`src/rtl/pipe_ctrl_pkg.sv`:
```
// Shared definitions for the pipeline stall/flush controller.
// Holds the FSM state encoding and the widths of the multi-cycle latency
// field and the stall performance counter.
package pipe_ctrl_pkg;

  localparam int STATE_W     = 2;
  localparam int MC_LAT_W    = 4;
  localparam int STALL_CNT_W = 8;

  // Only RUN and MC_WAIT are legal; 2'b10 / 2'b11 decode as RUN and recover.
  localparam logic [STATE_W-1:0] ST_RUN     = 2'b00;
  localparam logic [STATE_W-1:0] ST_MC_WAIT = 2'b01;

endpackage

```
`src/rtl/pipeline_ctrl_sat_counter.sv`:
```
// sat_counter: saturating up-counter.
// Ports:
//   clk   - clock, rising edge
//   rst   - synchronous active-high reset to 0
//   clr_i - synchronous clear to 0, wins over inc_i
//   inc_i - add 1 at the next edge unless already at all-ones
//   cnt_o - current count
module sat_counter #(
  parameter int WIDTH = 8
) (
  input  logic             clk,
  input  logic             rst,
  input  logic             clr_i,
  input  logic             inc_i,
  output logic [WIDTH-1:0] cnt_o
);

  logic [WIDTH-1:0] cnt_q;
  logic [WIDTH-1:0] cnt_d;

  always_comb begin
    cnt_d = cnt_q;
    if (clr_i) begin
      cnt_d = '0;
    end else if (inc_i && (cnt_q != {WIDTH{1'b1}})) begin
      cnt_d = cnt_q + 1'b1;
    end
  end

  always_ff @(posedge clk) begin
    if (rst) begin
      cnt_q <= '0;
    end else begin
      cnt_q <= cnt_d;
    end
  end

  assign cnt_o = cnt_q;

endmodule

```
`src/rtl/pipeline_ctrl.sv`:
```
// pipeline_ctrl: stall / flush controller for a 5-stage pipeline.
// Decodes load-use hazards, taken branches and multi-cycle EX operations
// into register load enables, flush and bubble controls, and counts the
// cycles the PC is held.
// Ports:
//   clk, reset           - clock and synchronous active-high reset
//   HZ_NOP               - load-use stall request (same cycle)
//   BR_TAKEN             - branch resolved taken in ID (same cycle)
//   MC_START, MC_LAT     - multi-cycle op enters EX, needing MC_LAT extra cycles
//   CNT_CLR              - clear the stall counter
//   PC_LE, IF_ID_LE      - PC / IF-ID load enables
//   IF_ID_CLR, ID_EX_NOP - flush IF/ID, inject bubble into ID/EX
//   EX_HOLD              - freeze ID/EX and EX/MEM
//   STATE                - current FSM state (RUN=00, MC_WAIT=01)
//   STALL_CNT            - saturating count of cycles with PC_LE=0
// All request inputs are level-sensitive and act in the cycle they are high;
// there is no valid/ready handshake, every output is a same-cycle decode.
module pipeline_ctrl
  import pipe_ctrl_pkg::*;
(
  input  logic                   clk,
  input  logic                   reset,
  input  logic                   HZ_NOP,
  input  logic                   BR_TAKEN,
  input  logic                   MC_START,
  input  logic [MC_LAT_W-1:0]    MC_LAT,
  input  logic                   CNT_CLR,
  output logic                   PC_LE,
  output logic                   IF_ID_LE,
  output logic                   IF_ID_CLR,
  output logic                   ID_EX_NOP,
  output logic                   EX_HOLD,
  output logic [STATE_W-1:0]     STATE,
  output logic [STALL_CNT_W-1:0] STALL_CNT
);

  logic [STATE_W-1:0]  state_q, state_d;
  logic [MC_LAT_W-1:0] mc_cnt_q, mc_cnt_d;
  logic                in_wait;

  // While reset is high the outputs decode as RUN, even mid-MC_WAIT.
  assign in_wait = (state_q == ST_MC_WAIT) && !reset;

  always_comb begin
    state_d   = ST_RUN;
    mc_cnt_d  = '0;
    PC_LE     = 1'b1;
    IF_ID_LE  = 1'b1;
    IF_ID_CLR = 1'b0;
    ID_EX_NOP = 1'b0;
    EX_HOLD   = 1'b0;
    if (in_wait) begin
      // Requests are ignored while the multi-cycle op occupies EX.
      PC_LE    = 1'b0;
      IF_ID_LE = 1'b0;
      EX_HOLD  = 1'b1;
      // Counter value 1 is the last wait cycle; <=1 also recovers from 0.
      if (mc_cnt_q > 4'd1) begin
        state_d  = ST_MC_WAIT;
        mc_cnt_d = mc_cnt_q - 1'b1;
      end
    end else if (MC_START && (MC_LAT != '0)) begin
      PC_LE    = 1'b0;
      IF_ID_LE = 1'b0;
      EX_HOLD  = 1'b1;
      state_d  = ST_MC_WAIT;
      mc_cnt_d = MC_LAT;
    end else if (HZ_NOP) begin
      // A same-cycle branch is dropped; it re-resolves after the bubble.
      PC_LE     = 1'b0;
      IF_ID_LE  = 1'b0;
      ID_EX_NOP = 1'b1;
    end else if (BR_TAKEN) begin
      IF_ID_CLR = 1'b1;
    end
  end

  always_ff @(posedge clk) begin
    if (reset) begin
      state_q  <= ST_RUN;
      mc_cnt_q <= '0;
    end else begin
      state_q  <= state_d;
      mc_cnt_q <= mc_cnt_d;
    end
  end

  assign STATE = state_q;

  sat_counter #(
    .WIDTH (STALL_CNT_W)
  ) u_stall_cnt (
    .clk   (clk),
    .rst   (reset),
    .clr_i (CNT_CLR),
    .inc_i (!PC_LE),
    .cnt_o (STALL_CNT)
  );

endmodule

```
`config.mk`:
```
export PLATFORM = asap7
export DESIGN_NAME = pipeline_ctrl
export DESIGN_NICKNAME = d
export VERILOG_FILES = /design/src/rtl/pipe_ctrl_pkg.sv /design/src/rtl/pipeline_ctrl_sat_counter.sv /design/src/rtl/pipeline_ctrl.sv
export SDC_FILE = /design/constraint.sdc
export NUM_CORES = 1
export LEC_CHECK = 0
export BUFFER_PORTS_ARGS = -buffer_cell BUFx2_ASAP7_75t_R
export CAP_MARGIN = 10
export CORE_MARGIN = 2.5
export CORE_UTILIZATION = 30
export CORNER = WC
export CTS_CLUSTER_SIZE = 28
export DETAILED_ROUTE_END_ITERATION = 10
export MAX_ROUTING_LAYER = M5
export PLACE_DENSITY_LB_ADDON = 0.1
export SYNTH_ARGS = -nofsm -noshare
export SYNTH_HDL_FRONTEND = slang
export SYNTH_SLANG_ARGS = --single-unit
```
`constraint.sdc`:
```
# times in ps, capacitances in fF
create_clock -name clk -period 839 [get_ports clk]
set_input_delay 167.8 -clock clk [delete_from_list [all_inputs] [get_ports clk]]
set_output_delay 167.8 -clock clk [all_outputs]
set_load 2 [all_outputs]
```
==> results of run 1 <==
-- per-layer routing --
layer  vias up  GRT usage  part of all wire
M1         341          -                 -
M2         422     0.0449              0.36
M3          48     0.0427              0.43
M4          22     0.0146             0.094
M5           0     0.0203              0.11
M6           0          -                 0
M7           -          -                 0
-- cell usage in the layout, fill, tap and decap left out, drive strengths merged, types with 3 or more instances in the layout --
cell    count
BUF        27
INV        14
DFFHQN     13
AND2        6
OR3         6
AND3        6
NOR2        4
AO21        4
OAI21       4
AO32        3
OR2         3
OA211       3
-- report_power, final --
part | internal, mW | leakage (nW) | switching (mW) | total (mW)
Combinational | 0.00262 | 125 | 0.00248 | 0.00522
Sequential | 0.0149 | 33.9 | 0.000595 | 0.0155
Clock | 0.00376 | 3.77 | 0.00475 | 0.00852
-- logic make-up (layout without fill, tap and decap cells) --
family	Yosys count	after routing	share of synthesized area
other	1	1	0.00386
AOI/OAI and AO/OA	20	20	0.225
and+or+nand+nor	32	32	0.265
DFF	13	13	0.335
xor gates and xnor gates	2	2	0.0283
buffers and inverters	22	41	0.143
-- sequential cells by signal (all words and copies together) (netlist names) --
register / flops
STATE: 1
u_stall_cnt.cnt_o: 8
mc_cnt_q: 4
-- synth_stat cells, types with 2 or more instances --
cell and instances:
OAI21x1 4, OR4x1 2, OA211x2 3, NOR2x1 4, NAND2x1 2, OR3x1 6, BUFx2 3, DFFHQNx1 13
BUFx6f 5, AND2x2 6, XNOR2x2 2, AO21x1 4, NOR3x1 2, AND3x1 6, AO31x2 2, AO32x1 3
OR2x2 3, INVx1 12
-- area by class of cell --
type / count / area (um^2)
tap: 44 / 1.28
sequential: 13 / 3.79
multi-input combinational: 54 / 5.88
fill: 204 / 22.6
clock buffer: 4 / 0.292
tie: 1 / 0.0437
inverter: 14 / 0.671
timing repair buffer: 23 / 1.68
-- critical path: stages --
cell and delay [ps]:
BUFx2 25, OR4x1 68, AO221x1 82, INVx4 42, AND2x2 39, BUFx2 31
-- worst max-delay path by stage --
stage               from         to  slack (ps)  cells past startpoint
6_report       MC_LAT[3]  IF_ID_CLR         213                      6
5_1_grt        MC_LAT[3]  IF_ID_CLR         201                      6
4_1_cts        MC_LAT[3]  IF_ID_CLR         212                      6
3_5_place_dp   MC_LAT[3]  IF_ID_CLR         212                      6
3_3_place_gp   MC_LAT[3]  IF_ID_CLR         215                      6
2_1_floorplan  MC_LAT[3]  IF_ID_CLR         278                      6
==> reports/results.txt, run 1 <==
Post-layout instance area: 13.6 um^2
Die Y: 11.1 um
Drt wl/cell: 1.60 um
Hold Buf Count CTS: 0
Initial DRC Count: 8
Final setup vio count: 0
RR Startpoint: STATE[0]$_SDFF_PP0_
Post-CTS Setup Repair Bufs: 0
Final Hold Viols: 0
Power per Cell Area: 2150 nW/um^2
Vias/cell: 5.44
Routed M2 length: 88 um
Syn. warnings: 1
Status: finished, final reports clean
Setup TNS: 0 ps
Critical path class: in2out
DP Worst Slack: 212 ps
Resized cells post-CTS: 0
Seq cells post-synth: 13
Main flop type after synthesis: DFFHQNx1
Die area: 124 um^2
Pin count of the biggest net entering global routing: 13
Remaining DRCs: 0
Bufs on Longest Clock Path: 2
Synth area leader: DFFHQNx1
Async S/R FF share, synth: 0
Via count: 833
IO Pins: 25
Setup ws final: 213 ps
Power Total: 0.0293 mW
Skew final: 4.76 ps
Post-synth net total: 100
Core footprint: 36.2 um^2
Final WL: 245 um
Tmin final: 626 ps
Ant diodes: 0
Cell Area, Synth: 11.3 um^2
Clock Tree Root: BUFx2
Tcrit/Tclk final: 0.746
Area contributors post-synth: DFFHQNx1, BUFx6f, AND2x2, AND3x1, INVx1
Hold EP: u_stall_cnt.cnt_o[7]$_SDFFE_PP0P_
TritonCTS Buffers: 3
Unrepaired setup endpoints after global routing: no
Worst Tran Pin Value: 105 ps
Sequential share of the synthesized area: 0.335
DR WL M3: 105 um
Fin nets: 120
Hold Worst Slack: 92.9 ps
CP Launch Type: primary input
Grt total ovfl: 0
FP Rows: 22
Post-DRT Antenna Nets: 0
Worst Path Required: 671 ps
Area Growth Syn to Fin: 20.3%
Clock insertion delay at the later pin of the skew report: 62 ps
FMAX: 1600 MHz
Placed cells: 149
First-pass GRT wire length: 375 um
Flop2flop setup slack: 455 ps
Slew HR: 0.672
Reg clk slew, reported paths: 36 ps
Post-synth top area share: 0.335
Leak Pwr: 163 nW
Hold Crit Class: reg2reg
M4 routed WL: 23 um
Critical Path AT: 458 ps
Cells after Synth: 90
TritonRoute pass-1 iters: 2
Layout cell share with drive strength beyond 1: 0.431
Port Buffer Count: 23
TritonCTS clock tree: done
Hold Startpoint: u_stall_cnt.cnt_o[7]$_SDFFE_PP0P_
Crit Path Max Fanout: 12
Global-route usage over all layers: 0.0320
Critical R2R Capture: u_stall_cnt.cnt_o[6]$_SDFFE_PP0P_
Fin cells: 153
Crit path capture type: output pin
Die W: 11.1 um
Dpl hpwl: 205 um
Peak VDD IR: 0.462 mV
Post-Place Cell Area: 13.3 um^2
Final Util: 0.376
Vias in the first global route: 778
Final max-slew violation count: 0
Starting density of the core: 0.313
Worst hold stages: 1
Reg2reg path depth: 5
Distinct cells, synth: 26
Maxcap violations: 0
# H-tree levels: 1
Syn Area/Cell: 0.126 um^2
Gp weighted congestion: 0.496
Num Clock Sinks: 13
Power figures use the tool's default switching activity.
==> inputs of run 2 (changes only) <==
==> constraint.sdc (replaced) <==
# times in ps, capacitances in fF
create_clock -name clk -period 620 [get_ports clk]
set_input_delay 124 -clock clk [delete_from_list [all_inputs] [get_ports clk]]
set_output_delay 124 -clock clk [all_outputs]
set_load 2 [all_outputs]
==> run 2 against run 1 <==
Sequential power up 35%. Setup slack worse by 130 ps. Global-route usage about the same. Combinational power up 35%. First-iteration DRC count up 38%. Clock skew up 0.81 ps. Design area unchanged. Worst hold slack worse by 19 ps. Clock-buffer cell count unchanged. Via count down 0.24%. Flip-flop and latch count unchanged. Die area unchanged. Largest power group unchanged.
==> reports/results.txt, run 2 (synthesis gave the netlist of run 1 again) <==
Status: finished, final reports clean (unchanged)
Reg clk slew, reported paths: 37 ps (was 36 ps)
Leak Pwr: 163 nW (unchanged)
Setup TNS: 0 ps (unchanged)
Final setup vio count: 0 (unchanged)
Worst Tran Pin Value: 105 ps (about the same)
Clock Tree Root: BUFx2 (unchanged)
Hold Worst Slack: 74.3 ps (was 92.9 ps)
M4 routed WL: 20 um (was 23 um)
Grt total ovfl: 0 (unchanged)
Gp weighted congestion: 0.496 (about the same)
# H-tree levels: 1 (unchanged)
Area Growth Syn to Fin: 20.3% (unchanged)
Final WL: 252 um (was 245 um)
Post-layout instance area: 13.6 um^2 (unchanged)
Most common cell after layout, fill and taps aside: BUFx2 (unchanged)
Dpl hpwl: 208 um (was 205 um)
Die Y: 11.1 um (unchanged)
Slew HR: 0.671 (was 0.672)
TritonCTS clock tree: done (unchanged)
CP Launch Type: primary input (unchanged)
Fin nets: 120 (unchanged)
Crit Path Max Fanout: 12 (unchanged)
Routed M2 length: 95 um (was 88 um)
Final Hold Viols: 0 (unchanged)
Skew final: 5.57 ps (was 4.76 ps)
Top Layer Used: M5 (unchanged)
Die area: 124 um^2 (unchanged)
Worst Path Required: 496 ps (was 671 ps)
Power Total: 0.0398 mW (was 0.0293 mW)
DR WL M3: 106 um (was 105 um)
Maxcap violations: 0 (unchanged)
Remaining DRCs: 0 (unchanged)
IO Pins: 25 (unchanged)
Setup ws final: 81.3 ps (was 213 ps)
Post-Place Cell Area: 13.3 um^2 (unchanged)
Resized cells post-CTS: 0 (unchanged)
Final max-slew violation count: 0 (unchanged)
Peak VDD IR: 0.627 mV (was 0.462 mV)
Port Buffer Count: 23 (unchanged)
Bufs on Longest Clock Path: 2 (unchanged)
Initial DRC Count: 11 (was 8)
Placed cells: 149 (unchanged)
FMAX: 1860 MHz
Post-DRT Antenna Nets: 0 (unchanged)
Power per Cell Area: 2920 nW/um^2 (was 2150 nW/um^2)
Hold Crit Class: in2reg (was reg2reg)
Clock insertion delay at the later pin of the skew report: 63 ps (was 62 ps)
First-pass GRT wire length: 379 um (was 375 um)
Most frequent cells in the layout: BUFx2, DFFHQNx1, INVx1 (unchanged)
Starting density of the core: 0.313 (unchanged)
DP Worst Slack: 80.8 ps (was 212 ps)
TritonCTS Buffers: 3 (unchanged)
Critical Path AT: 415 ps (was 458 ps)
FP Rows: 22 (unchanged)
Die W: 11.1 um (unchanged)
Vias/cell: 5.43 (was 5.44)
Global-route usage over all layers: 0.0324 (was 0.0320)
Tcrit/Tclk final: 0.869
Ant diodes: 0 (unchanged)
Drt wl/cell: 1.65 um (was 1.60 um)
Unrepaired setup endpoints after global routing: no (unchanged)
Critical path class: in2out (unchanged)
Crit path capture type: output pin (unchanged)
Final Util: 0.376 (unchanged)
Post-CTS Setup Repair Bufs: 0 (unchanged)
Tmin final: 539 ps
Core footprint: 36.2 um^2 (unchanged)
TritonRoute pass-1 iters: 2 (unchanged)
Via count: 831 (was 833)
Layout cell share with drive strength beyond 1: 0.431 (unchanged)
Vias in the first global route: 778 (unchanged)
Pin count of the biggest net entering global routing: 13 (unchanged)
Fin cells: 153 (unchanged)
Largest register FFs: 8 (unchanged)
Hold Buf Count CTS: 0 (unchanged)
Num Clock Sinks: 13 (unchanged)
## run 2: cell counts in the layout (fill, tap and decap cells not counted)
No cell type changed its count.
## run 2: layout make-up
class | count | area, um^2
inverter | 14 | 0.671
sequential | 13 | 3.79
timing repair buffer | 23 | 1.68
tie | 1 | 0.0437
fill | 203 | 22.6
multi-input combinational | 54 | 5.88
clock buffer | 4 | 0.292
tap | 44 | 1.28
## run 2: worst max-delay path: stages
cell and delay [ps]:
BUFx2 25, OR4x1 68, AO221x1 83, INVx4 42
AND2x2 39, BUFx2 31
## run 2: power by group
| group | internal, mW | switching (mW) | leakage (nW) |
|---|---|---|---|
| combinational | 0.00354 | 0.00339 | 125 |
| sequential | 0.0202 | 0.000820 | 33.9 |
| clock | 0.00509 | 0.00663 | 3.77 |
## run 2: routing by layer
metal,up-vias,global-route usage
M7,-,-
M3,40,0.0431
M2,427,0.0457
M6,0,-
M4,23,0.0146
M5,0,0.0203
M1,341,-
## run 2: path summary, 6_finish.rpt
check	from	endpoint	slack, ps	cells after the start
max	MC_LAT[3]	IF_ID_CLR	81	6
min reg2reg	u_stall_cnt.cnt_o[7]$_SDFFE_PP0P_	u_stall_cnt.cnt_o[7]$_SDFFE_PP0P_	93	1
min	CNT_CLR	u_stall_cnt.cnt_o[7]$_SDFFE_PP0P_	74	2
max reg2reg	STATE[0]$_SDFF_PP0_	u_stall_cnt.cnt_o[6]$_SDFFE_PP0P_	234	5
==> inputs of run 3 (changes only) <==
--- a/config.mk
+++ b/config.mk
@@ -16,4 +16,6 @@
 export PLACE_DENSITY_LB_ADDON = 0.1
 export SYNTH_ARGS = -nofsm -noshare
 export SYNTH_HDL_FRONTEND = slang
+export SYNTH_HIERARCHICAL = 1
+export SYNTH_MINIMUM_KEEP_SIZE = 0
 export SYNTH_SLANG_ARGS = --single-unit
==> run 3 against run 2 <==
Total power is 3.0% lower. First-iteration DRC count stayed put. Register-to-register slack got worse by 46 ps. Clock skew fell by 0.82 ps. Critical path type unchanged. Sequential power hardly changed. Design area shrank 9.1%. Routed wire length fell by 15%. Core utilization is 2.9 points higher. Clock-buffer cell count is the same. Combinational power decreased by 13%. Synthesized area is 13% lower.
==> reports/results.txt, run 3 <==
Final Hold Viols: 0 (unchanged)
Crit Path Max Fanout: 4 (was 12)
Port Buffer Count: 23 (unchanged)
Starting density of the core: 0.321 (was 0.313)
Count leader, synth: INVx1 (was DFFHQNx1)
Unrepaired setup endpoints after global routing: no (unchanged)
Skew final: 4.75 ps (was 5.57 ps)
Hold Buf Count CTS: 0 (unchanged)
Vias in the first global route: 702 (was 778)
Sequential share of the synthesized area: 0.385 (was 0.335)
Setup ws final: 155 ps (was 81.3 ps)
TritonRoute pass-1 iters: 4 (was 2)
Clock insertion delay at the later pin of the skew report: 61 ps (was 63 ps)
Cell Area, Synth: 9.84 um^2 (was 11.3 um^2)
Die Y: 10.7 um (was 11.1 um)
Worst Tran Pin Value: 102 ps (was 105 ps)
Worst Path Required: 496 ps (about the same)
Critical path class: in2out (unchanged)
Global-route usage over all layers: 0.0318 (was 0.0324)
FP Rows: 20 (was 22)
Most frequent cells in the layout: BUFx2, INVx1, DFFHQNx1, OR3x1, AND3x1 (was BUFx2, DFFHQNx1, INVx1)
First-pass GRT wire length: 342 um (was 379 um)
Post-synth net total: 91 (was 100)
Post-Place Cell Area: 12.1 um^2 (was 13.3 um^2)
Area Growth Syn to Fin: 25.9% (was 20.3%)
Tcrit/Tclk final: 0.750 (was 0.869)
Core footprint: 30.6 um^2 (was 36.2 um^2)
Vias/cell: 5.09 (was 5.43)
Final WL: 215 um (was 252 um)
Post-CTS Setup Repair Bufs: 0 (unchanged)
Post-layout instance area: 12.4 um^2 (was 13.6 um^2)
Dpl hpwl: 185 um (was 208 um)
Slew HR: 0.682 (was 0.671)
Post-DRT Antenna Nets: 0 (unchanged)
Worst path bufs/invs: 2 (was 3)
Initial DRC Count: 11 (unchanged)
Distinct cells, synth: 23 (was 26)
Syn. warnings: 33 (was 1)
Placed cells: 137 (was 149)
FMAX: 2150 MHz (was 1860 MHz)
Routed M2 length: 90 um (was 95 um)
Fin nets: 112 (was 120)
Synth area leader: DFFHQNx1 (unchanged)
Remaining DRCs: 0 (unchanged)
Hold Crit Class: in2reg (unchanged)
Most common cell after layout, fill and taps aside: BUFx2 (unchanged)
Seq cells post-synth: 13 (unchanged)
Setup TNS: 0 ps (unchanged)
Largest register FFs: 8 (unchanged)
Peak VDD IR: 1.27 mV (was 0.627 mV)
Cells after Synth: 81 (was 90)
Reg clk slew, reported paths: 36 ps (was 37 ps)
Resized cells post-CTS: 0 (unchanged)
Worst path cell trace: BUFx2, OR4x2, AOI211x1, AND2x2, BUFx2 (was BUFx2, OR4x1, AO221x1, INVx4, AND2x2, BUFx2)
Num Clock Sinks: 13 (unchanged)
Largest delay share family, worst path: simple AND/OR/NAND/NOR gates (unchanged)
Final max-slew violation count: 0 (unchanged)
Layout cell share with drive strength beyond 1: 0.366 (was 0.431)
Crit-path max cell delay: 76 ps (was 83 ps)
Die W: 10.7 um (was 11.1 um)
Fin cells: 141 (was 153)
Final setup vio count: 0 (unchanged)
Bufs on Longest Clock Path: 2 (unchanged)
DP Worst Slack: 122 ps (was 80.8 ps)
Most frequent CP cell: BUFx2 (unchanged)
Power Total: 0.0386 mW (was 0.0398 mW)
Leak Pwr: 145 nW (was 163 nW)
M4 routed WL: 22 um (was 20 um)
TritonCTS Buffers: 3 (unchanged)
Clock Tree Root: BUFx2 (unchanged)
IO Pins: 25 (unchanged)
DR WL M3: 82 um (was 106 um)
Syn Area/Cell: 0.121 um^2 (was 0.126 um^2)
Async S/R FF share, synth: 0 (unchanged)
Ant diodes: 0 (unchanged)
Tmin final: 465 ps (was 539 ps)
TritonCTS clock tree: done (unchanged)
Pin count of the biggest net entering global routing: 9 (was 13)
# H-tree levels: 1 (unchanged)
Grt total ovfl: 0 (unchanged)
Power per Cell Area: 3110 nW/um^2 (was 2920 nW/um^2)
Critical Path AT: 341 ps (was 415 ps)
Synth top cells by count: INVx1, DFFHQNx1, OR3x1 (was DFFHQNx1, INVx1, AND2x2, AND3x1, OR3x1)
Via count: 717 (was 831)
Die area: 115 um^2 (was 124 um^2)
Main flop type after synthesis: DFFHQNx1 (unchanged)
Drt wl/cell: 1.52 um (was 1.65 um)
Gp weighted congestion: 0.483 (was 0.496)
CP max stage cell: OR4x2 (was AO221x1)
CP Launch Type: primary input (unchanged)
Crit path capture type: output pin (unchanged)
Maxcap violations: 0 (unchanged)
Status: finished, final reports clean (unchanged)
Post-synth top area share: 0.385 (was 0.335)
Area contributors post-synth: DFFHQNx1, INVx1, OR3x1, OA211x2, OAI21x1 (was DFFHQNx1, BUFx6f, AND2x2, AND3x1, INVx1)
run 3: report_power, final:
group	switching [mW]	internal (mW)
clock	0.00625	0.00509
sequential	0.000811	0.0203
combinational	0.00294	0.00307
run 3: worst reg2reg max path, stage by stage, from the launching register on:
cell and delay, ps:
DFFHQNx1 105, NOR2x1 36, AOI211x1 34, INVx1 35, INVx1 29, OR4x1 82, OR3x1 58, OA211x2 51
run 3: kinds of logic after synthesis:
family / synth area share
buffers and inverters: 0.126
AND/OR/NAND/NOR: 0.225
other: 0.00444
AO/OA/AOI/OAI: 0.243
XOR/XNOR: 0.0163
flip-flops: 0.385
run 3: through the flow:
| stage | utilization | hold slack, ps |
|---|---|---|
| after global routing | 0.405 | 74.6 |
| final | 0.405 | 76.7 |
| after detailed placement | 0.395 | 89.9 |
| after CTS | 0.405 | 75.5 |
| after floorplan | - | 84.2 |
| after global placement | 0.395 | 90.6 |
run 3: final cells by class:
type	instances	area, um^2
inverters	15	0.656
multi-input cells	45	4.77
clock buffers	4	0.292
fillers	188	18.2
repair buffers	23	1.68
well taps	40	1.17
tie cells	1	0.0437
flip-flops and latches	13	3.79
run 3: per-layer routing:
| layer | vias to the layer above | global-route usage | part of all wire |
|---|---|---|---|
| M4 | 16 | 0.0153 | 0.10 |
| M3 | 34 | 0.0373 | 0.38 |
| M2 | 358 | 0.0505 | 0.42 |
| M1 | 309 | - | - |
| M6 | 0 | - | 0 |
| M7 | - | - | 0 |
| M5 | 0 | 0.0191 | 0.093 |
run 3: final timing paths:
| kind | from | to | slack (ps) | cells after the start |
|---|---|---|---|---|
| min reg2reg | u_stall_cnt/cnt_o[3]$_SDFFE_PP0P_ | u_stall_cnt/cnt_o[3]$_SDFFE_PP0P_ | 89 | 1 |
| max | MC_LAT[3] | IF_ID_CLR | 155 | 5 |
| min | CNT_CLR | u_stall_cnt/cnt_o[7]$_SDFFE_PP0P_ | 77 | 2 |
| max reg2reg | STATE[0]$_SDFF_PP0_ | u_stall_cnt/cnt_o[6]$_SDFFE_PP0P_ | 188 | 7 |
